--- src/rtl/benes_loop_setter.sv ---
// Looping-algorithm engine that sets the outer switches of an N-port Benes net.
// Define PERM_CHECK_EN to add a duplicate-entry check and the perm_err port.
module benes_loop_setter #(
    parameter  int LOGN = 3,
    localparam int N    = 2 ** LOGN
) (
    input  logic                clk,
    input  logic                rst_n,
    input  logic                start,
    input  logic [N*LOGN-1:0]   perm_in,
    output logic                ready,
    output logic                busy,
    output logic                done,
    output logic [N/2-1:0]      in_sw,
    output logic [N/2-1:0]      out_sw
`ifdef PERM_CHECK_EN
    ,
    output logic                perm_err
`endif
);

    localparam int H = N / 2;

    typedef logic [LOGN-1:0] idx_t;
    typedef logic [LOGN-2:0] sw_t;

    typedef enum logic [2:0] {
        IDLE,
        LOAD,
        SEEK,
        WALK,
        DONE
    } state_t;

    state_t         state_q, state_d;
    idx_t           p_q [N];
    idx_t           q_q [N];
    idx_t           k_q, k_d;
    logic [H-1:0]   visited_q, visited_d;
    logic [N-1:0]   colour_q, colour_d;
    logic [H-1:0]   in_sw_q, in_sw_d;
    logic [H-1:0]   out_sw_q, out_sw_d;

    idx_t           k_x;
    idx_t           nxt;
    logic [H-1:0]   vis_walk;
    logic [N-1:0]   col_walk;
    logic           walk_hit;
    logic           all_vis;
    sw_t            seek_s;
    logic           dup;

    // One WALK step: colour the current switch, then follow the chain.
    always_comb begin
        k_x      = k_q ^ idx_t'(1);
        nxt      = q_q[p_q[k_x] ^ idx_t'(1)];
        vis_walk = visited_q;
        vis_walk[k_q[LOGN-1:1]] = 1'b1;
        col_walk = colour_q;
        col_walk[k_q] = 1'b0;
        col_walk[k_x] = 1'b1;
        walk_hit = vis_walk[nxt[LOGN-1:1]];
        all_vis  = &vis_walk;
    end

    always_comb begin
        seek_s = '0;
        for (int s = H - 1; s >= 0; s--) begin
            if (!visited_q[s]) seek_s = sw_t'(s);
        end
    end

`ifdef PERM_CHECK_EN
    logic [N-1:0] hit;
    logic         perm_err_q;

    always_comb begin
        hit = '0;
        dup = 1'b0;
        for (int i = 0; i < N; i++) begin
            if (hit[p_q[i]]) dup = 1'b1;
            hit[p_q[i]] = 1'b1;
        end
    end

    always_ff @(posedge clk or negedge rst_n) begin
        if (!rst_n) begin
            perm_err_q <= 1'b0;
        end else if (state_q == IDLE && start) begin
            perm_err_q <= 1'b0;
        end else if (state_q == LOAD) begin
            perm_err_q <= dup;
        end
    end

    assign perm_err = perm_err_q;
`else
    assign dup = 1'b0;
`endif

    always_ff @(posedge clk or negedge rst_n) begin
        if (!rst_n) begin
            state_q <= IDLE;
        end else begin
            state_q <= state_d;
        end
    end

    always_comb begin
        state_d = state_q;
        unique case (state_q)
            IDLE: begin
                if (start) state_d = LOAD;
            end
            LOAD: begin
                state_d = dup ? DONE : SEEK;
            end
            SEEK: begin
                state_d = WALK;
            end
            WALK: begin
                if (walk_hit) state_d = all_vis ? DONE : SEEK;
            end
            DONE: begin
                state_d = IDLE;
            end
            default: begin
                state_d = IDLE;
            end
        endcase
    end

    always_comb begin
        ready = 1'b0;
        busy  = 1'b0;
        done  = 1'b0;
        unique case (state_q)
            IDLE:             ready = 1'b1;
            LOAD, SEEK, WALK: busy  = 1'b1;
            DONE:             done  = 1'b1;
            default:          ;
        endcase
    end

    // Switch settings are latched on entry to DONE so they are valid with done.
    always_comb begin
        k_d       = k_q;
        visited_d = visited_q;
        colour_d  = colour_q;
        in_sw_d   = in_sw_q;
        out_sw_d  = out_sw_q;
        unique case (state_q)
            LOAD: begin
                visited_d = '0;
                colour_d  = '0;
                in_sw_d   = '0;
                out_sw_d  = '0;
            end
            SEEK: begin
                k_d = {seek_s, 1'b0};
            end
            WALK: begin
                visited_d = vis_walk;
                colour_d  = col_walk;
                if (!walk_hit) begin
                    k_d = nxt;
                end else if (all_vis) begin
                    for (int s = 0; s < H; s++) begin
                        in_sw_d[s]  = col_walk[2*s];
                        out_sw_d[s] = col_walk[q_q[2*s]];
                    end
                end
            end
            default: ;
        endcase
    end

    always_ff @(posedge clk or negedge rst_n) begin
        if (!rst_n) begin
            for (int i = 0; i < N; i++) begin
                p_q[i] <= '0;
                q_q[i] <= '0;
            end
            k_q       <= '0;
            visited_q <= '0;
            colour_q  <= '0;
            in_sw_q   <= '0;
            out_sw_q  <= '0;
        end else begin
            if (state_q == IDLE && start) begin
                for (int i = 0; i < N; i++) begin
                    p_q[i] <= perm_in[i*LOGN +: LOGN];
                end
            end
            if (state_q == LOAD) begin
                for (int i = 0; i < N; i++) begin
                    q_q[p_q[i]] <= idx_t'(i);
                end
            end
            k_q       <= k_d;
            visited_q <= visited_d;
            colour_q  <= colour_d;
            in_sw_q   <= in_sw_d;
            out_sw_q  <= out_sw_d;
        end
    end

    assign in_sw  = in_sw_q;
    assign out_sw = out_sw_q;

endmodule

--- config.mk ---
export PLATFORM = asap7
export DESIGN_NAME = benes_loop_setter
export DESIGN_NICKNAME = d
export VERILOG_FILES = /design/src/rtl/benes_loop_setter.sv
export SDC_FILE = /design/constraint.sdc
export NUM_CORES = 1
export LEC_CHECK = 0
export BUFFER_PORTS_ARGS = -buffer_cell BUFx2_ASAP7_75t_R
export CAP_MARGIN = 20
export CORE_MARGIN = 1
export CORE_UTILIZATION = 50
export CORNER = BC
export CTS_CLUSTER_DIAMETER = 10
export DETAILED_ROUTE_END_ITERATION = 10
export GPL_TIMING_DRIVEN = 0
export PLACE_DENSITY = 0.8
export SYNTH_ARGS = -nofsm -noshare
export SYNTH_HDL_FRONTEND = slang
export SYNTH_SLANG_ARGS = --single-unit
--- constraint.sdc ---
# times in ps, capacitances in fF
create_clock -name clk -period 370 [get_ports clk]
set_clock_uncertainty 15 [all_clocks]
set_input_delay 55.5 -clock clk [delete_from_list [all_inputs] [get_ports clk]]
set_output_delay 55.5 -clock clk [all_outputs]
set_load 1 [all_outputs]
==> results.md, run 1 <==
- After detailed routing, the number of vias per cell comes to 7.91.
- In the finished design, the share of the clock period the worst path needs comes to 0.924.
- The average instance in the mapped netlist occupies 0.127 sq um.
- The number of endpoints failing setup at the final stage is 0.
- For this run, the number of Yosys warnings is 1.
- The highest achievable clock rate is 2.92 GHz.
- The clock tree from TritonCTS is built.
- The fraction of final layout cells sized beyond drive strength 1 is 0.291.
- After technology mapping, the gate count stands at roughly 630.
- The stage delay of the slowest cell on the critical path is 51 ps.
- The total negative slack for setup checks is 0 ps.
- The buffer type at the clock tree root is BUFx4_ASAP7_75t_R.
- Before antenna repair, the detailed router went through 4 iterations.
- After detailed routing, the average wire length per cell comes to 2.27 um.
- The part of the Yosys area used for sequential elements is 0.350.
- The detailed router finished its first iteration with 238 violations.
- The count of endpoints failing hold in the final timing report is 0.
- STA classifies the critical path endpoint as a flip-flop.
- The die covers 215 sq um.
- The cell with the largest stage delay on the worst path is DFFASRHQNx1_ASAP7_75t_R.
- The worst setup path is launched from a flip-flop.
- The max-slew violation total from the final report is 0.
- The run finished with clean final reports.
- The placer's final routability congestion estimate is 0.629.
- Global routing finished with a remaining overflow of 0.
- The netlist area before placement is approximately 80 sq um.
- Detailed placement finished with a half-perimeter wire length of 1.50 mm.
- The detailed-route via count is 6,755.
- The clock transition at the registers of the reported paths is 19 ps.
- Counting the buffers created by CTS gives 9.
- The number of fill cells is 829.
- Synthesis instantiated 36 different standard cells from the library.
- The worst-case headroom to the max-slew limit is 0.598.
- Along the worst path, the maximum fanout reaches 10.
- The first global-routing pass estimated about 3.0 mm of wire.
- The number of antenna repair diodes is 0.
- For this run, the total global-route usage over all layers was measured as 0.111.
- The clock period could shrink to 342 ps.
- CTS built an H-tree with a depth of 3.
- The transition time at the pin with the least slew margin is 129 ps.
- In this run the core area contains 46 standard-cell rows.
- The signal on the critical path passes through BUFx2 > NOR2x1 > AO21x1 > BUFx3 > BUFx3 > OA21x2 > AOI21x1 > AOI211x1 > NOR3x1 > AO221x2 > AO21x2.
- Across the run, the number of max-cap violations was 0.
- The area growth from synthesis to layout is 14.0%.
- The number of instances resized during post-cts repair is 0.
- CTS saw 74 sinks.
- For this run, design rule violations remaining after detail routing come to 0.
- The count of input and output buffers is 37.
- The register bit total from synthesis is 74.
- The cell with the most instances on the worst path is BUFx3_ASAP7_75t_R.
- The cell family contributing the most delay on the critical path is compound AO/OA/AOI/OAI gates.
- The register cell area after layout is 28.1 sq um.
- The final net count is 784.
- The vertical extent of the die is 14.7 um.
- The boundary pin count is 38.
- Setup repair after global routing left no endpoint under its margin.
- The area of combinational cells with multiple inputs is 44.6 sq um.
- The type of the worst setup path is flip-flop to flip-flop.
- The via count of the first global-routing pass is just under 6,000.
- The initial utilization of the core area, before any placement, comes to 0.513.
- The standard cell core area is 156 sq um.
- In this run the remaining antenna-violating nets after routing total 0.
- In this run the deepest clock path goes through 2 buffers.
- The horizontal die dimension is ~15 um.
- The classification of the worst-slack hold path is input port to flip-flop.
- Data arrives at the worst endpoint at approximately 360 ps.
- The number of buffers and inverters on the critical path is 3.
- For the worst setup path, the data required time is 390 ps.
- Entering global routing, the biggest net connects 75 pins.
- The clock insertion delay at the later pin of the skew report is 49 ps.
- The sum of routed wire length over all layers is 1.94 mm.
## flip-flops by register name, indices dropped and copies added, names as in the netlist
signal / flops
in_sw: 4
q_q: 24
p_q: 24
k_q: 3
out_sw: 4
state_q: 3
colour_q: 8
visited_q: 4
## timing repair
action                    in CTS  in global routing
setup buffers                  0                  0
hold buffers                   0                  3
hold endpoints to repair       0                  3
## cells in the final DEF (no fill, tap or decap), types with 15 or more instances in the layout
master / Yosys / layout
BUFx2_ASAP7_75t_R: 44 / 84
INVx1_ASAP7_75t_R: 74 / 74
DFFASRHQNx1_ASAP7_75t_R: 74 / 74
TIEHIx1_ASAP7_75t_R: 1 / 74
AO21x1_ASAP7_75t_R: 69 / 69
NOR2x1_ASAP7_75t_R: 48 / 48
OR3x1_ASAP7_75t_R: 43 / 43
AO32x1_ASAP7_75t_R: 38 / 38
NAND2x1_ASAP7_75t_R: 35 / 35
OA21x2_ASAP7_75t_R: 29 / 29
AND2x2_ASAP7_75t_R: 25 / 25
OA211x2_ASAP7_75t_R: 22 / 22
OAI21x1_ASAP7_75t_R: 19 / 19
AND3x1_ASAP7_75t_R: 18 / 18
AOI21x1_ASAP7_75t_R: 16 / 16
AO33x2_ASAP7_75t_R: 15 / 15
## layout make-up
type,count,area share
multi-input combinational,431,0.489
sequential,74,0.307
buffer,51,0.0450
inverter,75,0.0361
timing repair buffer,41,0.0354
tie,74,0.0354
tap,92,0.0294
clock buffer,14,0.0209
clock inverter,2,0.00192
## logic make-up (layout without fill, tap and decap cells)
logic type             after synthesis  in the layout  synth area share
other                                1             74          0.000546
AND/OR/NAND/NOR                    182            182             0.202
buffers and inverters              126            183            0.0924
flip-flops                          74             74             0.350
AO/OA/AOI/OAI                      249            249             0.355
## worst paths after layout
check                           cells after the start  slack (ps)        start      endpoint
max in group asynchronous                           2         259        rst_n     out_sw[0]
worst min-delay path                                2           2  perm_in[10]       p_q[13]
worst max register to register                     11          28       k_q[2]        k_q[0]
min in group asynchronous                           1           7        rst_n  visited_q[0]
worst max-delay path                               11          28       k_q[2]        k_q[0]
worst min register to register                      1          24  colour_q[1]   colour_q[1]
## routing by layer
| metal | wire length, um | global-route usage |
|---|---|---|
| M2 | 641 | 0.251 |
| M3 | 982 | 0.233 |
| M4 | 255 | 0.0285 |
| M5 | 58 | 0.0295 |
| M6 | 0 | 0 |
| M7 | 0 | 0 |
## through the flow
step	std cells	hold WS [ps]	util	worst slack, ps	cell area (sq um)
after floorplan	705	22.1	-	51.0	83.3
after global placement	834	23.5	0.568	37.5	88.7
after detailed placement	834	23.8	0.568	35.7	88.7
after CTS	850	1.72	0.581	32.7	90.8
after global routing	854	0.00736	0.584	21.1	91.3
final	854	2.37	0.584	28.1	91.3
## cell usage after synthesis (all sizes together)
library cell	number	area [sq um]
OAI22	6	0.875
AOI211	4	0.700
AND3	18	1.57
TIEHI	1	0.0437
OR4	1	0.102
DFFASRHQN	74	28.1
AO32	38	4.43
NOR3	2	0.321
OA33	9	1.31
NAND2	35	3.06
AO33	15	2.19
OA211	22	2.57
AO22	9	1.18
AO21	70	6.14
INV	75	3.30
BUF	51	4.11
OAI21	19	2.22
AOI21	16	1.87
NOR2	48	4.20
AND2	26	2.33
AND4	1	0.102
OR3	45	3.97
OR2	6	0.525
AOI221	1	0.204
AO221	3	0.452
AO211	2	0.467
AOI22	6	0.875
OA21	29	2.96
Power of run 1 is left out: the tool's default activity adds up to more than one toggle a clock period on the data nets, which glitch-free logic cannot reach.
==> inputs of run 2 (changes only) <==
--- a/config.mk
+++ b/config.mk
@@ -7,13 +7,15 @@
 export LEC_CHECK = 0
 export BUFFER_PORTS_ARGS = -buffer_cell BUFx2_ASAP7_75t_R
 export CAP_MARGIN = 20
+export CELL_PAD_IN_SITES_DETAIL_PLACEMENT = 0
+export CELL_PAD_IN_SITES_GLOBAL_PLACEMENT = 1
 export CORE_MARGIN = 1
-export CORE_UTILIZATION = 50
+export CORE_UTILIZATION = 49
 export CORNER = BC
 export CTS_CLUSTER_DIAMETER = 10
 export DETAILED_ROUTE_END_ITERATION = 10
 export GPL_TIMING_DRIVEN = 0
-export PLACE_DENSITY = 0.8
+export PLACE_DENSITY = 0.92
 export SYNTH_ARGS = -nofsm -noshare
 export SYNTH_HDL_FRONTEND = slang
 export SYNTH_SLANG_ARGS = --single-unit
==> results.md, run 2 (same netlist as run 1, synthesis figures left out) <==
- The clock buffer count from CTS is 9 (unchanged).
- The routed length per placed instance is 2.32 um (+2.0%).
- The depth of the CTS H-tree is 3 (unchanged).
- The final core utilization is 0.565 (-0.0189).
- The final clock period utilization by the worst path is 0.922 (-0.00192).
- The number of antenna repair diodes is 0 (unchanged).
- The vertical extent of the die is 14.8 um (+0.87%).
- The count of maximum capacitance violations is 0 (unchanged).
- The most critical setup path has its startpoint at k_q[0].
- The stage delay of the slowest cell on the critical path is 44 ps (-7 ps).
- The horizontal die dimension is 14.8 um (+0.87%).
- The placed cell count is 836 (+0.24%).
- The element type at the critical path start is a flip-flop.
- The number of design-rule violations left by the first detailed-router iteration came to 278 (+17%).
- The critical path buffer and inverter count is 4 (+1).
- The overall fraction of global-route tracks in use is 0.113 (+0.00180).
- The clock insertion delay at the later pin of the skew report is 48 ps (about the same).
- The post-route minimum period is 341 ps (-0.711 ps).
- The worst-case headroom to the max-slew limit came to 0.749 (+0.152).
- The detailed placement HPWL is 1.55 mm (+3.4%).
- The number of endpoints failing setup at the final stage was 0 (unchanged).
- The count of endpoints failing hold in the final timing report is 0 (unchanged).
- The worst setup path is captured at a flip-flop.
- The standard cell core area was 162 sq um (+3.5%).
- The per-cell via count in the routed design is 7.92 (+0.11%).
- The sum of routed wire length over all layers is 1.98 mm (+2.3%).
- The number of standard-cell rows in the floorplan is 47 (+2.2%).
- The worst-case clock buffer depth is 2 (unchanged).
- The global-route congestion overflow total is 0 (unchanged).
- TritonCTS built the clock tree.
- The placer's final routability congestion estimate came to 0.611 (-2.8%).
- Counting stages on the worst path, the most repeated cell is BUFx2_ASAP7_75t_R.
- The fraction of final layout cells sized beyond drive strength 1 is 0.291 (unchanged).
- The post-CTS setup repair buffer count is 0 (unchanged).
- The global-route wire length before repair came to 3.07 mm (+2.0%).
- The slack of the worst reg-to-reg path is 29 ps (about the same).
- The number of clock sinks is 74 (unchanged).
- Walking the worst path, the cells encountered are BUFx6f > INVx1 > NAND2x1 > AO32x1 > BUFx2 > BUFx2 > OA21x2 > AOI21x1 > AOI211x1 > NOR3x1 > AO221x2 > AO21x2.
- The total negative slack for setup checks is 0 ps (unchanged).
- The detailed-route via count is 6,778 (+0.34%).
- The number of cells on the worst reg-to-reg path came to 12 (+1).
- The clock transition at the registers of the reported paths was 18 ps (about the same).
- Compared with the post-synthesis result, the final layout area differs by 14.1%.
- The hold-fix buffer count after cts is 0 (unchanged).
- The count of non-filler cells in the finished layout was 856 (+0.23%).
- The startpoint of the worst-slack reg-to-reg timing path is k_q[0].
- The summed area of non-filler cells in the final layout is 91.4 sq um (+0.14%).
- The residual DRC count is 0 (unchanged).
- The number of routed nets with antenna violations is 0 (unchanged).
- The register cell area after layout is 28.1 sq um (unchanged).
- By startpoint and endpoint, the worst setup path is classified as flip-flop to flip-flop.
- The classification of the worst-slack hold path is input port to flip-flop.
- The highest net fanout along the worst path came to 10 (unchanged).
- The count of input and output buffers is 37 (unchanged).
- The area of combinational cells with multiple inputs is 44.6 sq um (unchanged).
- The worst hold path begins at perm_in[21].
- The area after detailed placement is 88.7 sq um (about the same).
- The worst hold path stage count is 2 (unchanged).
- The area of the die is 219 sq um (+1.8%).
- The signal arrival time at the worst endpoint came to 363 ps (about the same).
- The number of fill cells is 878 (+5.9%).
- The buffer type at the clock tree root is BUFx4_ASAP7_75t_R.
- The cell class contributing the biggest share of worst-path delay is compound AO/OA/AOI/OAI gates.
- The boundary pin count was 38 (unchanged).
- The library cells used most frequently in the layout, excluding fill and tap cells, are BUFx2_ASAP7_75t_R (83), INVx1_ASAP7_75t_R (74), DFFASRHQNx1_ASAP7_75t_R (74), TIEHIx1_ASAP7_75t_R (74), AO21x1_ASAP7_75t_R (69).
- The number of instances resized during post-cts repair is 0 (unchanged).
- The max-slew violation total from the final report is 0 (unchanged).
- Leaving out fill and tap cells, the most frequent cell in the layout is BUFx2_ASAP7_75t_R.
- The initial core utilization is 0.495 (-0.0173).
- Setup repair after global routing left no endpoint under its margin.
- The final net count is 784 (unchanged).
- For hold timing, the worst endpoint is p_q[0].
- The highest achievable clock rate was 2.93 GHz (+0.21%).
- On the critical path, the stage with the largest delay is an instance of DFFASRHQNx1_ASAP7_75t_R.
- The via count of the first global-routing pass is 6,003 (+2.2%).
- The run finished with clean final reports.
- The maximum number of pins on one net before global-route repair is 75 (unchanged).
- The worst register-to-register path ends at k_q[0].
- The largest registers in the layout are p_q x24, q_q x24, colour_q x8.
- The detailed-routing iteration count for the pre-antenna-repair pass is 4 (unchanged).
- The required time reported for the critical path endpoint is 392 ps (about the same).
- The transition time at the pin with the least slew margin came to 80.2 ps (-48.5 ps).
## run 2: changes by cell type in the layout (fill, tap and decap cells not counted)
cell / change
BUFx12_ASAP7_75t_R: -1
BUFx16f_ASAP7_75t_R: +1
BUFx2_ASAP7_75t_R: -1
INVx3_ASAP7_75t_R: +1
INVx4_ASAP7_75t_R: +1
INVx5_ASAP7_75t_R: -1
## run 2: how the worst max path moves through the flow
stage,endpoint,slack [ps],depth (start not counted)
final,k_q[0],29,12
after global routing,k_q[0],19,11
after CTS,k_q[0],32,9
after detailed placement,k_q[0],34,12
after global placement,k_q[0],37,9
after floorplan,k_q[0],51,9
## run 2: worst register-to-register path, delay by kind of cell (launching register included)
family          cells  stage delay (ps)
flops               1               44
buf+inv             4               92
simple gates        2               38
compound gates      6              141
## run 2: area by class of cell
class,count,area share
multi-input cells,431,0.488
inverters,75,0.0360
flip-flops and latches,74,0.307
plain buffers,51,0.0450
well taps,94,0.0300
clock inverters,3,0.00255
tie cells,74,0.0354
repair buffers,41,0.0381
clock buffers,13,0.0183
## run 2: layer usage
layer / GRT usage / wire, um / up-vias
M7: 0 / 0 / -
M2: 0.252 / 666 / 3681
M4: 0.0275 / 233 / 56
M6: 0 / 0 / 0
M5: 0.0354 / 68 / 0
M3: 0.236 / 1010 / 570
M1: - / - / 2471
## run 2: metrics by stage
step	hold slack (ps)	setup WS (ps)
after floorplan	22.1	51.0
after global placement	23.4	36.9
after detailed placement	23.9	33.6
after CTS	1.96	32.2
after global routing	0.294	19.2
final	2.97	28.8
Power of run 2 is left out for the same reason.
==> inputs of run 3 (changes only) <==
--- a/config.mk
+++ b/config.mk
@@ -16,6 +16,7 @@
 export DETAILED_ROUTE_END_ITERATION = 10
 export GPL_TIMING_DRIVEN = 0
 export PLACE_DENSITY = 0.92
+export REMOVE_ABC_BUFFERS = 1
 export SYNTH_ARGS = -nofsm -noshare
 export SYNTH_HDL_FRONTEND = slang
 export SYNTH_SLANG_ARGS = --single-unit
==> results.md, run 3 (same netlist as run 1, synthesis figures left out) <==
- The slack of the worst reg-to-reg path is 9 ps (-20 ps).
- The horizontal die dimension is 14.8 um (unchanged).
- The maximum number of pins on one net before global-route repair is 75 (unchanged).
- The kind of end point of the critical path is a flip-flop.
- The worst flop-to-flop path endpoint is k_q[0].
- The overall fraction of global-route tracks in use came to 0.107 (-0.00589).
- The startpoint of the worst-slack reg-to-reg timing path is p_q[0].
- The depth of the CTS H-tree is 3 (unchanged).
- The count of non-filler cells in the finished layout came to 826 (-3.5%).
- The count of endpoints failing hold in the final timing report came to 0 (unchanged).
- The boundary pin count is 38 (unchanged).
- The worst setup path is of the flip-flop to flip-flop kind.
- The number of design-rule violations left by the first detailed-router iteration is 226 (-19%).
- The clock transition at the registers of the reported paths was 19 ps (about the same).
- The number of clock sinks is 74 (unchanged).
- The critical path buffer and inverter count is 1 (-3).
- The detailed-route via count is 6,693 (-1.3%).
- The sum of routed wire length over all layers came to 1.89 mm (-4.7%).
- The signal on the critical path passes through INVx1 > AO21x1 > AO21x1 > OR3x1 > AO33x2 > OA211x2 > AOI21x1 > AO221x2 > AO21x2.
- The signal arrival time at the worst endpoint is 382 ps (+19 ps).
- The clock buffer count from CTS came to 9 (unchanged).
- The area of the die was 219 sq um (unchanged).
- The clock tree from TritonCTS is built.
- The required time reported for the critical path endpoint was 391 ps (about the same).
- The detailed placement HPWL came to 1.38 mm (-11%).
- The register cell area after layout is 28.1 sq um (unchanged).
- The vertical extent of the die is 14.8 um (unchanged).
- The total negative slack for setup checks came to 0 ps (unchanged).
- The final net count is 754 (-3.8%).
- The worst setup path is launched from a flip-flop.
- The transition time at the pin with the least slew margin came to 188 ps (+108 ps).
- The area of combinational cells with multiple inputs is 44.7 sq um (+0.16%).
- The standard cell core area is 162 sq um (unchanged).
- Among all stages on the critical path, the largest delay is contributed by DFFASRHQNx1_ASAP7_75t_R.
- The placed cell count is 785 (-6.1%).
- Setup repair after global routing left no endpoint under its margin.
- The tree is rooted in a BUFx4_ASAP7_75t_R.
- The stage delay of the slowest cell on the critical path is 69 ps (+25 ps).
- The count of input and output buffers is 37 (unchanged).
- The highest achievable clock rate is 2.77 GHz (-5.5%).
- The cell class contributing the biggest share of worst-path delay is compound AO/OA/AOI/OAI gates.
- The post-route minimum period is 361 ps (+19.7 ps).
- The largest registers in the layout are p_q x24, q_q x24, colour_q x8.
- The global-route wire length before repair is 2.92 mm (-5.1%).
- In the layout the commonest cells are INVx1_ASAP7_75t_R (74), DFFASRHQNx1_ASAP7_75t_R (74), TIEHIx1_ASAP7_75t_R (74), AO21x1_ASAP7_75t_R (69), BUFx2_ASAP7_75t_R (52).
- The number of endpoints failing setup at the final stage was 0 (unchanged).
- The startpoint identified for the worst hold timing path is perm_in[0].
- The worst-case clock buffer depth is 2 (unchanged).
- The final core utilization is 0.549 (-0.0162).
- The number of antenna repair diodes came to 0 (unchanged).
- The number of routed nets with antenna violations is 0 (unchanged).
- The routed length per placed instance was 2.29 um (-1.3%).
- The path with the worst hold slack has its endpoint at p_q[21].
- The flow ran to the end, and the final reports show no timing, DRC or antenna violations.
- The max-slew violation total from the final report is 0 (unchanged).
- The residual DRC count is 0 (unchanged).
- The global-route congestion overflow total came to 0 (unchanged).
- The clock insertion delay at the later pin of the skew report is 49 ps (about the same).
- Compared with the post-synthesis result, the final layout area differs by 10.9%.
- The worst-case headroom to the max-slew limit is 0.412 (-0.338).
- In this design, the critical path's most frequently occurring cell is AO21x1_ASAP7_75t_R.
- The placer's final routability congestion estimate is 0.655 (+7.2%).
- The initial core utilization is 0.495 (unchanged).
- The worst hold path stage count is 2 (unchanged).
- The classification of the worst-slack hold path is input port to flip-flop.
- The highest net fanout along the worst path is 17 (+7).
- The detailed-routing iteration count for the pre-antenna-repair pass is 4 (unchanged).
- The count of maximum capacitance violations came to 0 (unchanged).
- The number of fill cells was 840 (-4.3%).
- The via count of the first global-routing pass is 5,699 (-5.1%).
- The number of cells on the worst reg-to-reg path is 9 (-3).
- The per-cell via count in the routed design is 8.10 (+2.3%).
- The fraction of final layout cells sized beyond drive strength 1 is 0.265 (-0.0263).
- The number of standard-cell rows in the floorplan is 47 (unchanged).
- The final clock period utilization by the worst path came to 0.975 (+0.0533).
[run 3: changes by cell type in the layout (fill, tap and decap cells not counted), sizes merged]
cell  change
INV       +2
BUF      -32
[run 3: layout make-up]
type,count,area share
Inverter,75,0.0371
Timing Repair Buffer,62,0.0575
Tie cell,74,0.0364
Clock inverter,5,0.00492
Multi-Input combinational cell,431,0.503
Tap cell,94,0.0309
Sequential cell,74,0.316
Clock buffer,11,0.0143
[run 3: repair_timing]
item | CTS | global route
endpoints found under the hold margin | 0 | 15
endpoints found under the setup margin | 4 | 0
resized for setup | 2 | 0
hold buffers | 0 | 15
setup buffers | 9 | 0
[run 3: worst max-delay path by stage]
| stage | slack (ps) | to | from | depth (start not counted) |
|---|---|---|---|---|
| 5_1_grt | 0.6 | k_q[0] | p_q[0] | 9 |
| 4_1_cts | 16 | k_q[0] | p_q[0] | 9 |
| 3_3_place_gp | -51 | k_q[0] | k_q[0] | 9 |
| 3_5_place_dp | -60 | k_q[0] | k_q[0] | 9 |
| 6_report | 9 | k_q[0] | p_q[0] | 9 |
| 2_1_floorplan | -11 | k_q[0] | k_q[0] | 9 |
[run 3: metrics by stage]
step                setup WS, ps  hold WS, ps  area, sq um
detailed placement         -59.8         23.9         84.6
CTS                         15.7        0.736         87.4
floorplan                  -11.4         22.1         79.2
finish                      9.10         2.39         88.8
global route               0.563        0.118         88.8
global placement           -50.7         23.1         84.6
[run 3: routing by layer]
| metal | track usage | part of all wire | wire, um | up-vias |
|---|---|---|---|---|
| M5 | 0.0254 | 0.028 | 53 | 0 |
| M4 | 0.0356 | 0.14 | 263 | 75 |
| M7 | 0 | 0 | 0 | - |
| M6 | 0 | 0 | 0 | 0 |
| M2 | 0.232 | 0.31 | 589 | 3552 |
| M3 | 0.228 | 0.52 | 981 | 655 |
| M1 | - | - | - | 2411 |
Power of run 3 is left out for the same reason.
